**src/rtl/cpu_sequencer_if.sv**
```systemverilog
// rtl/cpu_sequencer_if.sv - decoder/flag inputs and datapath strobes of the 6502 cycle sequencer
interface cpu_sequencer_if;
  logic       rdy;
  logic [4:0] adr_mode;
  logic       to_mem;
  logic       branch_taken;
  logic       page_cross;
  logic [1:0] addr_sel;
  logic       ir_load;
  logic       pc_inc;
  logic       pc_load;
  logic       latch_lo;
  logic       latch_hi;
  logic       mem_we;
  logic       exec;
  logic       sync;
  logic [2:0] tstate;
  logic       halt;

  modport slave (
    input  rdy, adr_mode, to_mem, branch_taken, page_cross,
    output addr_sel, ir_load, pc_inc, pc_load, latch_lo, latch_hi,
           mem_we, exec, sync, tstate, halt
  );

  modport master (
    output rdy, adr_mode, to_mem, branch_taken, page_cross,
    input  addr_sel, ir_load, pc_inc, pc_load, latch_lo, latch_hi,
           mem_we, exec, sync, tstate, halt
  );
endinterface

```
**src/rtl/cpu_sequencer.sv**
```systemverilog
// rtl/cpu_sequencer.sv - T-state sequencer for the non-stack 6502 addressing modes
`ifndef ADR_IMPL
`define ADR_IMPL      5'd0
`endif
`ifndef ADR_ACCUM
`define ADR_ACCUM     5'd1
`endif
`ifndef ADR_IMM
`define ADR_IMM       5'd2
`endif
`ifndef ADR_ZPG
`define ADR_ZPG       5'd3
`endif
`ifndef ADR_ABS
`define ADR_ABS       5'd4
`endif
`ifndef ADR_ABS_JMP
`define ADR_ABS_JMP   5'd5
`endif
`ifndef ADR_ZPG_X_Y
`define ADR_ZPG_X_Y   5'd6
`endif
`ifndef ADR_ABS_X_Y
`define ADR_ABS_X_Y   5'd7
`endif
`ifndef ADR_ZPG_RMW
`define ADR_ZPG_RMW   5'd8
`endif
`ifndef ADR_ABS_RMW
`define ADR_ABS_RMW   5'd9
`endif
`ifndef ADR_ZPG_X_RMW
`define ADR_ZPG_X_RMW 5'd10
`endif
`ifndef ADR_ABS_X_RMW
`define ADR_ABS_X_RMW 5'd11
`endif
`ifndef ADR_REL
`define ADR_REL       5'd12
`endif

module cpu_sequencer (
  input  logic            clk,
  input  logic            rst,
  cpu_sequencer_if.slave  bus
);
  localparam logic [1:0] SEL_PC  = 2'd0;
  localparam logic [1:0] SEL_ZPG = 2'd1;
  localparam logic [1:0] SEL_ABS = 2'd2;
  localparam logic [1:0] SEL_EFF = 2'd3;

  typedef enum logic [1:0] {S_FETCH, S_EXEC, S_HALT} state_t;

  state_t     state;
  logic [2:0] tstate_q;

  logic [1:0] sel;
  logic       ir, inc, ld, lo, hi, we, ex, sync_c, last, bad;

  always_comb begin
    sel = SEL_PC; ir = 1'b0; inc = 1'b0; ld = 1'b0; lo = 1'b0; hi = 1'b0;
    we = 1'b0; ex = 1'b0; sync_c = 1'b0; last = 1'b0; bad = 1'b0;
    case (state)
      S_FETCH: begin
        sync_c = 1'b1; ir = 1'b1; inc = 1'b1;
      end
      S_EXEC: begin
        case (bus.adr_mode)
          `ADR_IMPL, `ADR_ACCUM: begin
            ex = 1'b1; last = 1'b1;
          end
          `ADR_IMM: begin
            inc = 1'b1; ex = 1'b1; last = 1'b1;
          end
          `ADR_ZPG: case (tstate_q)
            3'd1:    begin lo = 1'b1; inc = 1'b1; end
            default: begin sel = SEL_ZPG; we = bus.to_mem; ex = 1'b1; last = 1'b1; end
          endcase
          `ADR_ABS: case (tstate_q)
            3'd1:    begin lo = 1'b1; inc = 1'b1; end
            3'd2:    begin hi = 1'b1; inc = 1'b1; end
            default: begin sel = SEL_ABS; we = bus.to_mem; ex = 1'b1; last = 1'b1; end
          endcase
          `ADR_ABS_JMP: case (tstate_q)
            3'd1:    begin lo = 1'b1; inc = 1'b1; end
            default: begin hi = 1'b1; ld = 1'b1; last = 1'b1; end
          endcase
          `ADR_ZPG_X_Y: case (tstate_q)
            3'd1:    begin lo = 1'b1; inc = 1'b1; end
            3'd2:    sel = SEL_ZPG;
            default: begin sel = SEL_EFF; we = bus.to_mem; ex = 1'b1; last = 1'b1; end
          endcase
          // Loads without a page cross finish at T3; stores always take the fix-up cycle.
          `ADR_ABS_X_Y: case (tstate_q)
            3'd1: begin lo = 1'b1; inc = 1'b1; end
            3'd2: begin hi = 1'b1; inc = 1'b1; end
            3'd3: begin
              sel = SEL_EFF;
              if (!bus.page_cross && !bus.to_mem) begin
                ex = 1'b1; last = 1'b1;
              end
            end
            default: begin sel = SEL_EFF; we = bus.to_mem; ex = 1'b1; last = 1'b1; end
          endcase
          `ADR_ZPG_RMW: case (tstate_q)
            3'd1:    begin lo = 1'b1; inc = 1'b1; end
            3'd2:    sel = SEL_ZPG;
            3'd3:    begin sel = SEL_ZPG; we = 1'b1; end
            default: begin sel = SEL_ZPG; we = 1'b1; ex = 1'b1; last = 1'b1; end
          endcase
          `ADR_ABS_RMW: case (tstate_q)
            3'd1:    begin lo = 1'b1; inc = 1'b1; end
            3'd2:    begin hi = 1'b1; inc = 1'b1; end
            3'd3:    sel = SEL_ABS;
            3'd4:    begin sel = SEL_ABS; we = 1'b1; end
            default: begin sel = SEL_ABS; we = 1'b1; ex = 1'b1; last = 1'b1; end
          endcase
          `ADR_ZPG_X_RMW: case (tstate_q)
            3'd1:    begin lo = 1'b1; inc = 1'b1; end
            3'd2:    sel = SEL_ZPG;
            3'd3:    sel = SEL_EFF;
            3'd4:    begin sel = SEL_EFF; we = 1'b1; end
            default: begin sel = SEL_EFF; we = 1'b1; ex = 1'b1; last = 1'b1; end
          endcase
          `ADR_ABS_X_RMW: case (tstate_q)
            3'd1:       begin lo = 1'b1; inc = 1'b1; end
            3'd2:       begin hi = 1'b1; inc = 1'b1; end
            3'd3, 3'd4: sel = SEL_EFF;
            3'd5:       begin sel = SEL_EFF; we = 1'b1; end
            default:    begin sel = SEL_EFF; we = 1'b1; ex = 1'b1; last = 1'b1; end
          endcase
          `ADR_REL: case (tstate_q)
            3'd1: begin
              lo = 1'b1; inc = 1'b1; last = !bus.branch_taken;
            end
            3'd2:    begin ld = 1'b1; last = !bus.page_cross; end
            default: begin ld = 1'b1; last = 1'b1; end
          endcase
          default: bad = 1'b1;
        endcase
      end
      default: ;
    endcase
  end

  always_ff @(posedge clk or posedge rst) begin
    if (rst) begin
      state    <= S_FETCH;
      tstate_q <= 3'd0;
    end else if (bus.rdy) begin
      case (state)
        S_FETCH: begin
          state    <= S_EXEC;
          tstate_q <= 3'd1;
        end
        S_EXEC: begin
          if (bad) begin
            state <= S_HALT;
          end else if (last) begin
            state    <= S_FETCH;
            tstate_q <= 3'd0;
          end else begin
            tstate_q <= tstate_q + 3'd1;
          end
        end
        default: ;
      endcase
    end
  end

  // rst is folded in so the strobes stay quiet while reset is held in FETCH.
  logic en;
  assign en = bus.rdy & ~rst;

  assign bus.addr_sel = sel;
  assign bus.sync     = sync_c;
  assign bus.ir_load  = ir  & en;
  assign bus.pc_inc   = inc & en;
  assign bus.pc_load  = ld  & en;
  assign bus.latch_lo = lo  & en;
  assign bus.latch_hi = hi  & en;
  assign bus.mem_we   = we  & en;
  assign bus.exec     = ex  & en;
  assign bus.tstate   = tstate_q;
  assign bus.halt     = (state == S_HALT) | bad;
endmodule

```
**src/flat_wrapper.sv**
```systemverilog
// flat-port wrapper written by rule: the top's interface ports become plain ports
module cpu_sequencer_flat 
  (clk, rst, bus_rdy, bus_adr_mode, bus_to_mem, bus_branch_taken, bus_page_cross, bus_addr_sel, bus_ir_load, bus_pc_inc, bus_pc_load, bus_latch_lo, bus_latch_hi, bus_mem_we, bus_exec, bus_sync, bus_tstate, bus_halt);
  cpu_sequencer_if bus_i ();
  input  logic clk;
  input  logic rst;
  input wire logic [$bits(bus_i.rdy)-1:0] bus_rdy;
  input wire logic [$bits(bus_i.adr_mode)-1:0] bus_adr_mode;
  input wire logic [$bits(bus_i.to_mem)-1:0] bus_to_mem;
  input wire logic [$bits(bus_i.branch_taken)-1:0] bus_branch_taken;
  input wire logic [$bits(bus_i.page_cross)-1:0] bus_page_cross;
  output wire logic [$bits(bus_i.addr_sel)-1:0] bus_addr_sel;
  output wire logic [$bits(bus_i.ir_load)-1:0] bus_ir_load;
  output wire logic [$bits(bus_i.pc_inc)-1:0] bus_pc_inc;
  output wire logic [$bits(bus_i.pc_load)-1:0] bus_pc_load;
  output wire logic [$bits(bus_i.latch_lo)-1:0] bus_latch_lo;
  output wire logic [$bits(bus_i.latch_hi)-1:0] bus_latch_hi;
  output wire logic [$bits(bus_i.mem_we)-1:0] bus_mem_we;
  output wire logic [$bits(bus_i.exec)-1:0] bus_exec;
  output wire logic [$bits(bus_i.sync)-1:0] bus_sync;
  output wire logic [$bits(bus_i.tstate)-1:0] bus_tstate;
  output wire logic [$bits(bus_i.halt)-1:0] bus_halt;
  assign bus_i.rdy = bus_rdy;
  assign bus_i.adr_mode = bus_adr_mode;
  assign bus_i.to_mem = bus_to_mem;
  assign bus_i.branch_taken = bus_branch_taken;
  assign bus_i.page_cross = bus_page_cross;
  assign bus_addr_sel = bus_i.addr_sel;
  assign bus_ir_load = bus_i.ir_load;
  assign bus_pc_inc = bus_i.pc_inc;
  assign bus_pc_load = bus_i.pc_load;
  assign bus_latch_lo = bus_i.latch_lo;
  assign bus_latch_hi = bus_i.latch_hi;
  assign bus_mem_we = bus_i.mem_we;
  assign bus_exec = bus_i.exec;
  assign bus_sync = bus_i.sync;
  assign bus_tstate = bus_i.tstate;
  assign bus_halt = bus_i.halt;
  cpu_sequencer u_core (.clk(clk), .rst(rst), .bus(bus_i));
endmodule
```
**config.mk**
```make
export PLATFORM = ihp-sg13g2
export DESIGN_NAME = cpu_sequencer_flat
export DESIGN_NICKNAME = d
export VERILOG_FILES = /design/src/rtl/cpu_sequencer_if.sv /design/src/rtl/cpu_sequencer.sv /design/src/flat_wrapper.sv
export SDC_FILE = /design/constraint.sdc
export NUM_CORES = 1
export LEC_CHECK = 0
export BUFFER_PORTS_ARGS = -buffer_cell sg13g2_buf_2
export CAP_MARGIN = 20
export CELL_PAD_IN_SITES_DETAIL_PLACEMENT = 2
export CELL_PAD_IN_SITES_GLOBAL_PLACEMENT = 2
export CORE_UTILIZATION = 35
export CTS_BUF_LIST = sg13g2_buf_2 sg13g2_buf_4 sg13g2_buf_8
export DETAILED_ROUTE_END_ITERATION = 8
export PLACE_DENSITY = 0.86
export SLEW_MARGIN = 20
export SYNTH_ARGS = -nofsm -noshare
export SYNTH_HDL_FRONTEND = slang
export SYNTH_SLANG_ARGS = --single-unit
```
**constraint.sdc**
```tcl
create_clock -name clk -period 2 [get_ports clk]
set_input_delay 0.4 -clock clk [delete_from_list [all_inputs] [get_ports clk]]
set_output_delay 0.4 -clock clk [all_outputs]
set_load 0.01 [all_outputs]
```
# Yosys cells after proc, flatten, opt, wreduce, memory -nomap -nowiden
# Cells that the tools add are included.
[totals] register_bits=5 input_bits=11 out_inout_bits=14
[classes] addsub=1 n_eq_ne=21 mux=43 bitwise=10 n_reduce_logical=26
[ops] op="$eq A5 B4 Y1 const B" count=5
[ops] op="$mux W1" count=24
[ops] op="$eq A5 B3 Y1 const B" count=4
[ops] op="$reduce_or A2 Y1" count=9
[ops] op="$reduce_or A13 Y1" count=1
[ops] op="$eq A5 B2 Y1 const B" count=2
[ops] op="$mux W2" count=5
[ops] op="$reduce_or A10 Y1" count=1
[ops] op="$and A1 B1 Y1" count=8
[ops] op="$pmux W1 S2" count=4
[ops] op="$pmux W1 S8" count=1
[ops] op="$pmux W2 S2" count=2
[ops] op="$pmux W2 S4" count=1
[ops] op="$reduce_or A4 Y1" count=2
[ops] op="$pmux W1 S7" count=1
[ops] op="$eq A3 B2 Y1 const B" count=2
[ops] op="$eq A3 B3 Y1 const B" count=2
[ops] op="$mux W3" count=2
[ops] op="$pmux W1 S6" count=1
[ops] op="$pmux W3 S2" count=1
[ops] op="$reduce_and A3 Y1" count=2
[ops] op="$reduce_or A3 Y1" count=2
[ops] op="$reduce_or A6 Y1" count=1
[ops] op="$eq A5 B1 Y1 const B" count=1
[ops] op="15 further kinds" count=17

# Depth between registers and ports, before layout
# Gate-level depths: netlist of run 1.
[logic_depth] depth_word=9 depth_mapped=8 mapped_depth_nobuf=6

# Worst setup path before layout of run 1
# No wires, ideal clock.
[synth_path] path_type="in2out" from="in bus_adr_mode[2]" to="out bus_pc_inc" arrival_time_ns=1.067 t_required_ns=1.600 path_slack_ns=0.533 stages=7 n_path_buf=1 cell_sequence="buf_8 -> nor2b_2 -> a21o_1 -> a22oi_1 -> or3_1 -> o21ai_1 -> a21o_1"
[synth_via] elab_chain_cells=5
[synth_lines] item="start: declaration" line_no="flat_wrapper.sv:8" source="input wire logic [$bits(bus_i.adr_mode)-1:0] bus_adr_mode;"
[synth_lines] item="$eq A5 B4 Y1, or another cell as far along" line_no="cpu_sequencer.sv:68" source="case (bus.adr_mode)"
[synth_lines] item="$reduce_or A6 Y1 (no line) or $reduce_or A4 Y1 (tied branches)"
[synth_lines] item="$pmux W1 S3 *" line_no="cpu_sequencer.sv:68"
[synth_lines] item="$pmux W1 S2 *" line_no="cpu_sequencer.sv:63" source="case (state)"
[synth_lines] item="$and A1 B1 Y1 *" line_no="cpu_sequencer.sv:178" source="assign bus.pc_inc = inc & en;"
[synth_lines] item="end: declaration" line_no="flat_wrapper.sv:14" source="output wire logic [$bits(bus_i.pc_inc)-1:0] bus_pc_inc;"
# Mark *: on every way between the ends. The rest lies on a longest branch, timed or not.

# Final worst setup path of run 1
[layout_path] from="in bus_adr_mode[0]" to="out bus_exec"
[layout_via] elab_chain_cells=5
[layout_lines] item="$eq A5 B1 Y1, or another cell as far along" line_no="cpu_sequencer.sv:68"
[layout_lines] item="$reduce_or A3 Y1 (no line) or $reduce_or A2 Y1 (tied branches)"
[layout_lines] item="$pmux W1 S7 *" line_no="cpu_sequencer.sv:68"
[layout_lines] item="$mux W1 *" line_no="cpu_sequencer.sv:63"
[layout_lines] item="$and A1 B1 Y1 *" line_no="cpu_sequencer.sv:183" source="assign bus.exec = ex & en;"
[layout_lines] item="end: declaration" line_no="flat_wrapper.sv:19" source="output wire logic [$bits(bus_i.exec)-1:0] bus_exec;"
# Marked as above.

==> results.json, run 1 <==
{
  "status": "complete, no violations",
  "die_h_um": 101,
  "metal2Wirelength_mm": 2.44,
  "grtUsageTotal": 0.0625,
  "finalHoldViolCount": 0,
  "antenna_cells": 0,
  "critPathMaxFanout": 8,
  "critical_path_class": "in -> out",
  "reg2reg_slack_ns": 0.70,
  "arrival_ns": 1.39,
  "vias_per_cell": 6.27,
  "yosysSeqAreaShare": 0.162,
  "clock_latency_ns": 0.14,
  "tns_ns": 0,
  "drt_iter0_markers": 93,
  "cts_resized": 0,
  "period_minus_slack_ns": 1.79,
  "cts.sinks": 5,
  "peakVddDrop_mv": 2.59,
  "wl_metal3_mm": 1.83,
  "io_pins": 25,
  "worstSetupEndpointType": "output port",
  "grt_max_degree": 9,
  "grt_pass1_wl_mm": 6.96,
  "die_x_um": 101,
  "final.period_utilization": 0.897,
  "start_util": 0.382,
  "port_buffers": 24,
  "fin_cells": 162,
  "nets": 174,
  "tightestPinTransition_ns": 0.212,
  "core.rowCount": 16,
  "core_sq_um": 3950,
  "p_leak_nw": 139,
  "netlist_instances": 131,
  "yosys_warnings": 1,
  "ys_ff_latch": 5,
  "antenna_left": 0,
  "cts_setup_buffers": 0,
  "wirelength_mm": 4.34,
  "setup_violations": 0,
  "relSlewSlack": 0.915,
  "drt-pass1-iter-count": 4,
  "drv_fanout": 0,
  "htree_levels": 1,
  "clockBufferDepth": 2,
  "clk_pin_slew_ns": 0.04,
  "antenna_found_initial": 0,
  "synth_area_per_cell_sq_um": 11.5,
  "rsz0062_at_grt": "false",
  "grt_pass1_vias": 1088,
  "hp-class": "reg -> reg",
  "areaGrowthSynthToFinish_pct": 11.2,
  "drive_gt1_frac": 0.228,
  "crit_required_ns": 1.60,
  "place_hpwl_mm": 3.63,
  "drc": 0,
  "cts_tree": "done",
  "metal4_length_um": 71,
  "finalPower_mw": 0.592,
  "gr-total-overflow": 0,
  "drv_slew": 0,
  "finClkSkew_ns": 0.00246,
  "clockRootBuffer": "buf_2",
  "dieArea_sq_um": 10100,
  "place_congestion": 0.477,
  "wl_per_cell_um": 26.8,
  "synth_nets": 142,
  "max_cap_violations": 0,
  "synth_cell_types": 28,
  "p_per_area_nw_per_um2": 353,
  "hold_buffers": 0,
  "critPathLaunchType": "input port",
  "numCtsBuffers": 3,
  "syn_area_sq_um": 1510,
  "max_freq_mhz": 557,
  "num_tap_cells": 0,
  "vias": 1016,
  "placed_cells": 158
}
power by group:
group	internal (mW)	total, mW	switching, mW
logic	0.120	0.321	0.201
clock network	0.0309	0.0569	0.0259
registers	0.179	0.214	0.0349
flip-flops by register name (all words and copies together), names as in the netlist:
register	cells
u_core.bus.tstate	3
u_core.state	2
logic make-up (layout without fill, tap and decap cells):
group / after synthesis / after routing / synth area share
and+or+nand+nor: 76 / 76 / 0.463
AOI/OAI and AO/OA: 35 / 35 / 0.233
buffers and inverters: 14 / 45 / 0.131
DFF: 5 / 5 / 0.162
xor gates and xnor gates: 1 / 1 / 0.00963
cells in the mapped netlist:
master	n	area (sq um)
xnor2_1	1	14.5
nor2_1	18	131
a22oi_1	8	86.8
nand3_1	7	63.5
inv_1	4	21.8
nand2b_1	2	18.1
or2_2	1	10.9
a21o_1	4	50.8
nand2_2	2	21.8
o21ai_1	11	99.8
and2_2	1	10.9
nand4_1	5	54.4
inv_2	2	14.5
a221oi_1	1	14.5
nor2b_1	8	72.6
or3_1	1	12.7
dfrbpq_1	5	245
buf_8	5	118
and4_1	2	29.0
nand2_1	10	72.6
nor4_2	1	21.8
or2_1	3	27.2
and2_1	6	54.4
a21oi_1	11	99.8
nor3_1	3	27.2
nor4_1	3	32.7
buf_4	3	43.5
nor2b_2	3	38.1
cell type report:
type                    count  area (sq um)
clock buffers               3          27.2
clock inverters             1          5.44
fillers                   317          2270
inverters                   6          36.3
multi-input cells         112          1070
flip-flops and latches      5           245
repair buffers             35           298
stage by stage:
stage	instance area [sq um]	utilization	hold WS, ns	worst slack [ns]
2_1_floorplan	1510	-	0.276	0.533
3_3_place_gp	1640	0.416	0.287	0.226
3_5_place_dp	1640	0.416	0.292	0.203
4_1_cts	1680	0.425	0.307	0.199
5_1_grt	1680	0.425	0.321	0.107
6_report	1680	0.425	0.310	0.205
final timing paths:
kind,end,from,cells past startpoint
min in group asynchronous,u_core.state[0],rst,2
setup / recovery,bus_exec,bus_adr_mode[0],8
max in group asynchronous,u_core.bus.tstate[2],rst,2
hold reg to reg,u_core.state[1],u_core.state[1],1
setup reg to reg,u_core.bus.tstate[1],u_core.bus.tstate[0],7
hold / removal,u_core.state[1],u_core.state[1],1
layer usage:
layer / share of wire / vias up / track usage
Metal3: 0.42 / 18 / 0.0908
Metal4: 0.016 / 0 / 0
Metal1: - / 529 / -
Metal2: 0.56 / 469 / 0.169
Metal5: 0 / - / 0
cells in the final DEF, fill, tap and decap left out:
cell type / count
a22oi_1: 8
a221oi_1: 1
nor3_1: 3
inv_2: 2
nand2_1: 10
or2_1: 3
xnor2_1: 1
nor4_2: 1
inv_1: 5
nand4_1: 5
dfrbpq_1: 5
nand2b_1: 2
nand3_1: 7
nor4_1: 3
nand2_2: 2
and2_2: 1
nor2b_2: 3
a21oi_1: 11
a21o_1: 4
nor2b_1: 8
buf_1: 11
or3_1: 1
o21ai_1: 11
nor2_1: 18
or2_2: 1
and2_1: 6
buf_2: 27
and4_1: 2
critical path, cell delays in order:
cell	delay, ns
buf_2	0.10
buf_1	0.15
and2_2	0.16
nand3_1	0.08
a22oi_1	0.10
and4_1	0.24
nor2_1	0.07
buf_2	0.09
No activity file was read; power rests on OpenSTA's default activity.
==> run 2, diff against run 1 <==
--- a/config.mk
+++ b/config.mk
@@ -12,6 +12,7 @@
 export CORE_UTILIZATION = 35
 export CTS_BUF_LIST = sg13g2_buf_2 sg13g2_buf_4 sg13g2_buf_8
 export DETAILED_ROUTE_END_ITERATION = 8
+export MAX_ROUTING_LAYER = Metal4
 export PLACE_DENSITY = 0.86
 export SLEW_MARGIN = 20
 export SYNTH_ARGS = -nofsm -noshare
==> run 2 against run 1 <==
Effect of this change:
- clock skew increased by 0.00070 ns
- critical path type unchanged
- highest routed layer unchanged
- first-iteration DRC count fell by 15%
- clock-buffer cell count did not move
==> results.json, run 2 (synthesis results as in run 1) <==
{
  "fin_util": 0.425,
  "drv_slew": 0,
  "drt_iter0_markers": 79,
  "dpl_worst_slack_ns": 0.203,
  "fin_cells": 162,
  "placed_area_sq_um": 1640,
  "reg2regPathDepth": 7,
  "place_congestion": 0.590,
  "gr-total-overflow": 0,
  "cts.sinks": 5,
  "hp-class": "reg -> reg",
  "max_freq_mhz": 556,
  "grt-busiest-layer": "Metal2",
  "fill_cells": 317,
  "crit_required_ns": 1.60,
  "tns_ns": 0,
  "final.period_utilization": 0.899,
  "cts_tree": "done",
  "crit_start": "bus_adr_mode[2]",
  "antenna_left": 0,
  "start_util": 0.382,
  "cts_setup_buffers": 0,
  "rsz0062_at_grt": "false",
  "p_leak_nw": 139,
  "hold_buffers": 0,
  "relSlewSlack": 0.917,
  "finalHoldViolCount": 0,
  "wl_per_cell_um": 26.7,
  "wirelength_mm": 4.33,
  "multiInputGateArea_sq_um": 1070,
  "cts_resized": 0,
  "p_per_area_nw_per_um2": 353,
  "critPathMaxFanout": 6,
  "grtUsageTotal": 0.0869,
  "switchingPower_mw": 0.261,
  "max_cap_violations": 0,
  "largest_reg_flops": 3,
  "clkPwrFrac": 0.096,
  "grt_pass1_vias": 1096,
  "whs_ns": 0.307,
  "vias": 1026,
  "final_area_sq_um": 1680,
  "nets": 174,
  "critPathLaunchType": "input port",
  "grt_use_metal3": 0.0908,
  "combPwrFrac": 0.543,
  "seq_power_share": 0.361,
  "areaGrowthSynthToFinish_pct": 11.2,
  "final_common_cell": "buf_2",
  "core.rowCount": 16,
  "worstSetupEndpointType": "output port",
  "final_cell_mix": "27 x buf_2, 18 x nor2_1, 11 x a21oi_1, 11 x o21ai_1, 11 x buf_1",
  "core_sq_um": 3950,
  "r2r-start": "u_core.bus.tstate[0]",
  "setup_violations": 0,
  "antenna_cells": 0,
  "place_hpwl_mm": 3.63,
  "htree_levels": 1,
  "io_pins": 25,
  "clock_latency_ns": 0.14,
  "grt_max_degree": 9,
  "fin_ws_ns": 0.203,
  "holdCritStartpoint": "u_core.state[1]",
  "grt_use_metal4": 0,
  "use_metal2": 0.169,
  "port_buffers": 24,
  "drive_gt1_frac": 0.228,
  "finClkSkew_ns": 0.00316,
  "arrival_ns": 1.40,
  "drc": 0,
  "drv_fanout": 0,
  "clk_pin_slew_ns": 0.04,
  "die_x_um": 101,
  "clockRootBuffer": "buf_2",
  "grt_pass1_wl_mm": 6.97,
  "antenna_found_initial": 0,
  "clockBufferDepth": 2,
  "dieArea_sq_um": 10100,
  "drt-pass1-iter-count": 4,
  "switching_share": 0.442,
  "period_minus_slack_ns": 1.80,
  "num_tap_cells": 0,
  "finalPower_mw": 0.591,
  "tightestPinTransition_ns": 0.209,
  "vias_per_cell": 6.33,
  "holdPathStages": 1,
  "placed_cells": 158,
  "peakVddDrop_mv": 2.59,
  "critical_path_class": "in -> out",
  "die_h_um": 101,
  "status": "complete, no violations",
  "numCtsBuffers": 3,
  "p_int_mw": 0.330,
  "seqCellArea_sq_um": 245
}
run 2: worst paths after layout:
path / endpoint / slack (ns)
worst max-delay path: bus_mem_we / 0.20
worst min-delay path: u_core.state[1] / 0.31
worst max register to register: u_core.bus.tstate[1] / 0.70
worst min register to register: u_core.state[1] / 0.31
max in group asynchronous: u_core.bus.tstate[1] / 1.40
min in group asynchronous: u_core.state[0] / 0.58
run 2: final cells by class:
| type | count | area share |
|---|---|---|
| inverters | 6 | 0.0216 |
| flip-flops and latches | 5 | 0.146 |
| repair buffers | 35 | 0.177 |
| clock inverters | 1 | 0.00325 |
| multi-input cells | 112 | 0.635 |
| clock buffers | 3 | 0.0162 |
run 2: per-layer routing:
metal	wire (um)	vias up
Metal1	-	529
Metal4	76	0
Metal2	2420	478
Metal5	0	-
Metal3	1830	19
run 2: critical path, stage by stage:
cell	delay, ns
buf_2	0.09
buf_1	0.12
nand2b_1	0.12
nor2_1	0.12
a22oi_1	0.09
o21ai_1	0.14
nand2_1	0.10
a21oi_1	0.10
buf_2	0.11
run 2: power by group through the flow:
| stage | Sequential, mW | Combinational [mW] | Clock, mW |
|---|---|---|---|
| 6_report | 0.213 | 0.321 | 0.0567 |
| 5_1_grt | 0.219 | 0.363 | 0.0624 |
| 4_1_cts | 0.213 | 0.322 | 0.0576 |
| 3_5_place_dp | 0.214 | 0.318 | 0 |
| 3_3_place_gp | 0.213 | 0.306 | 0 |
| 2_1_floorplan | 0.208 | 0.236 | 0 |
==> run 3, diff against run 2 <==
--- a/config.mk
+++ b/config.mk
@@ -9,11 +9,12 @@
 export CAP_MARGIN = 20
 export CELL_PAD_IN_SITES_DETAIL_PLACEMENT = 2
 export CELL_PAD_IN_SITES_GLOBAL_PLACEMENT = 2
-export CORE_UTILIZATION = 35
+export CORE_UTILIZATION = 34
 export CTS_BUF_LIST = sg13g2_buf_2 sg13g2_buf_4 sg13g2_buf_8
 export DETAILED_ROUTE_END_ITERATION = 8
 export MAX_ROUTING_LAYER = Metal4
-export PLACE_DENSITY = 0.86
+export PLACE_DENSITY = 0.84
+export RECOVER_POWER = 100
 export SLEW_MARGIN = 20
 export SYNTH_ARGS = -nofsm -noshare
 export SYNTH_HDL_FRONTEND = slang
==> run 3 against run 2 <==
Effect of this change:
- combinational power down 1%
- wire length is 3.2% lower
- worst hold slack lost 0.0049 ns
- maximum frequency decreased by 0.62%
- design area fell by 2.5%
- worst setup slack worse by 0.011 ns
- critical path type unchanged
- largest power group unchanged
- non-clock buffer count decreased by 2
- sequential power shrank 2%
- die area up 1.9%
==> results.json, run 3 (synthesis results as in run 1) <==
{
  "status": "complete, no violations",
  "port_buffers": 24,
  "seq_power_share": 0.359,
  "switching_share": 0.448,
  "dpl_worst_slack_ns": 0.200,
  "gr-total-overflow": 0,
  "multiInputGateArea_sq_um": 1070,
  "relSlewSlack": 0.916,
  "num_tap_cells": 0,
  "cts_setup_buffers": 0,
  "grt_pass1_wl_mm": 7.14,
  "antenna_cells": 0,
  "clock_latency_ns": 0.14,
  "drive_gt1_frac": 0.138,
  "p_int_mw": 0.322,
  "critical_path_class": "in -> out",
  "drc": 0,
  "finalPower_mw": 0.583,
  "metal4_length_um": 76,
  "worstSetupEndpointType": "output port",
  "vias": 1024,
  "antenna_left": 0,
  "io_pins": 25,
  "numCtsBuffers": 3,
  "tns_ns": 0,
  "fill_cells": 340,
  "seqCellArea_sq_um": 245,
  "final_common_cell": "buf_1",
  "grt_max_degree": 9,
  "clk_pin_slew_ns": 0.04,
  "drv_slew": 0,
  "place_hpwl_mm": 3.49,
  "cts.sinks": 5,
  "die_x_um": 102,
  "cts_tree": "done",
  "finClkSkew_ns": 0.0000775,
  "grt_pass1_vias": 1130,
  "combPwrFrac": 0.543,
  "critPathMaxFanout": 6,
  "switchingPower_mw": 0.262,
  "period_minus_slack_ns": 1.81,
  "p_per_area_nw_per_um2": 357,
  "antenna_found_initial": 0,
  "place_congestion": 0.608,
  "start_util": 0.354,
  "wirelength_mm": 4.19,
  "max_cap_violations": 0,
  "hold_buffers": 0,
  "drv_fanout": 0,
  "clockRootBuffer": "buf_2",
  "setup_violations": 0,
  "htree_levels": 1,
  "whs_ns": 0.302,
  "cts_resized": 0,
  "critPathLaunchType": "input port",
  "clkPwrFrac": 0.098,
  "metal2Wirelength_mm": 2.29,
  "nets": 172,
  "dieArea_sq_um": 10300,
  "crit_required_ns": 1.60,
  "top_layer_used": "Metal4",
  "p_leak_nw": 159,
  "core.rowCount": 17,
  "areaGrowthSynthToFinish_pct": 8.42,
  "drt-pass1-iter-count": 4,
  "clockBufferDepth": 2,
  "wl_per_cell_um": 26.2,
  "tightestPinTransition_ns": 0.210,
  "largest_reg_flops": 3,
  "final_cell_mix": "24 x buf_1, 18 x nor2_1, 12 x buf_2",
  "core_sq_um": 4260,
  "wl_metal3_mm": 1.82,
  "vias_per_cell": 6.40,
  "finalHoldViolCount": 0,
  "arrival_ns": 1.41,
  "hp-class": "reg -> reg",
  "grtUsageTotal": 0.0831,
  "rsz0062_at_grt": "false",
  "drt_iter0_markers": 64,
  "fin_ws_ns": 0.192,
  "max_freq_mhz": 553,
  "peakVddDrop_mv": 2.47,
  "die_h_um": 102,
  "final.period_utilization": 0.904
}
[run 3: worst max-delay path: stages]
cell and delay, ns:
buf_2 0.09, buf_1 0.14, nand2_1 0.16, nor3_1 0.17, o21ai_1 0.08, and4_1 0.16, nor2_1 0.09, buf_1 0.11
[run 3: layout make-up]
| cell class | count | share of cell area |
|---|---|---|
| multi-input cells | 112 | 0.651 |
| repair buffers | 33 | 0.156 |
| flip-flops and latches | 5 | 0.150 |
| inverters | 6 | 0.0222 |
| clock buffers | 3 | 0.0166 |
| clock inverters | 1 | 0.00333 |
[run 3: metrics by stage]
| stage | utilization | instances | cell area, sq um |
|---|---|---|---|
| after floorplan | - | 131 | 1510 |
| after global placement | 0.383 | 156 | 1630 |
| after detailed placement | 0.383 | 156 | 1630 |
| after CTS | 0.391 | 160 | 1660 |
| after global routing | 0.384 | 160 | 1630 |
| final | 0.384 | 160 | 1630 |
[run 3: worst paths after layout]
kind                                            from                    to  slack, ns  cells after the start
worst max register to register  u_core.bus.tstate[1]  u_core.bus.tstate[1]       0.64                      7
max in group asynchronous                        rst  u_core.bus.tstate[2]       1.39                      2
worst max-delay path                 bus_adr_mode[1]              bus_exec       0.19                      8
worst min-delay path                 u_core.state[1]       u_core.state[1]       0.30                      1
min in group asynchronous                        rst       u_core.state[1]       0.59                      2
worst min register to register       u_core.state[1]       u_core.state[1]       0.30                      1
[run 3: per-layer routing]
| metal | track usage | vias up |
|---|---|---|
| Metal1 | - | 524 |
| Metal2 | 0.157 | 488 |
| Metal3 | 0.0895 | 12 |
| Metal4 | 0 | 0 |
| Metal5 | - | - |
[run 3: power by group through the flow]
stage                     Sequential, mW  Combinational (mW)  Clock, mW
after floorplan                    0.208               0.236          0
after global placement             0.210               0.307          0
after detailed placement           0.211               0.319          0
after CTS                          0.210               0.323     0.0601
after global routing               0.214               0.359     0.0677
final                              0.209               0.317     0.0574
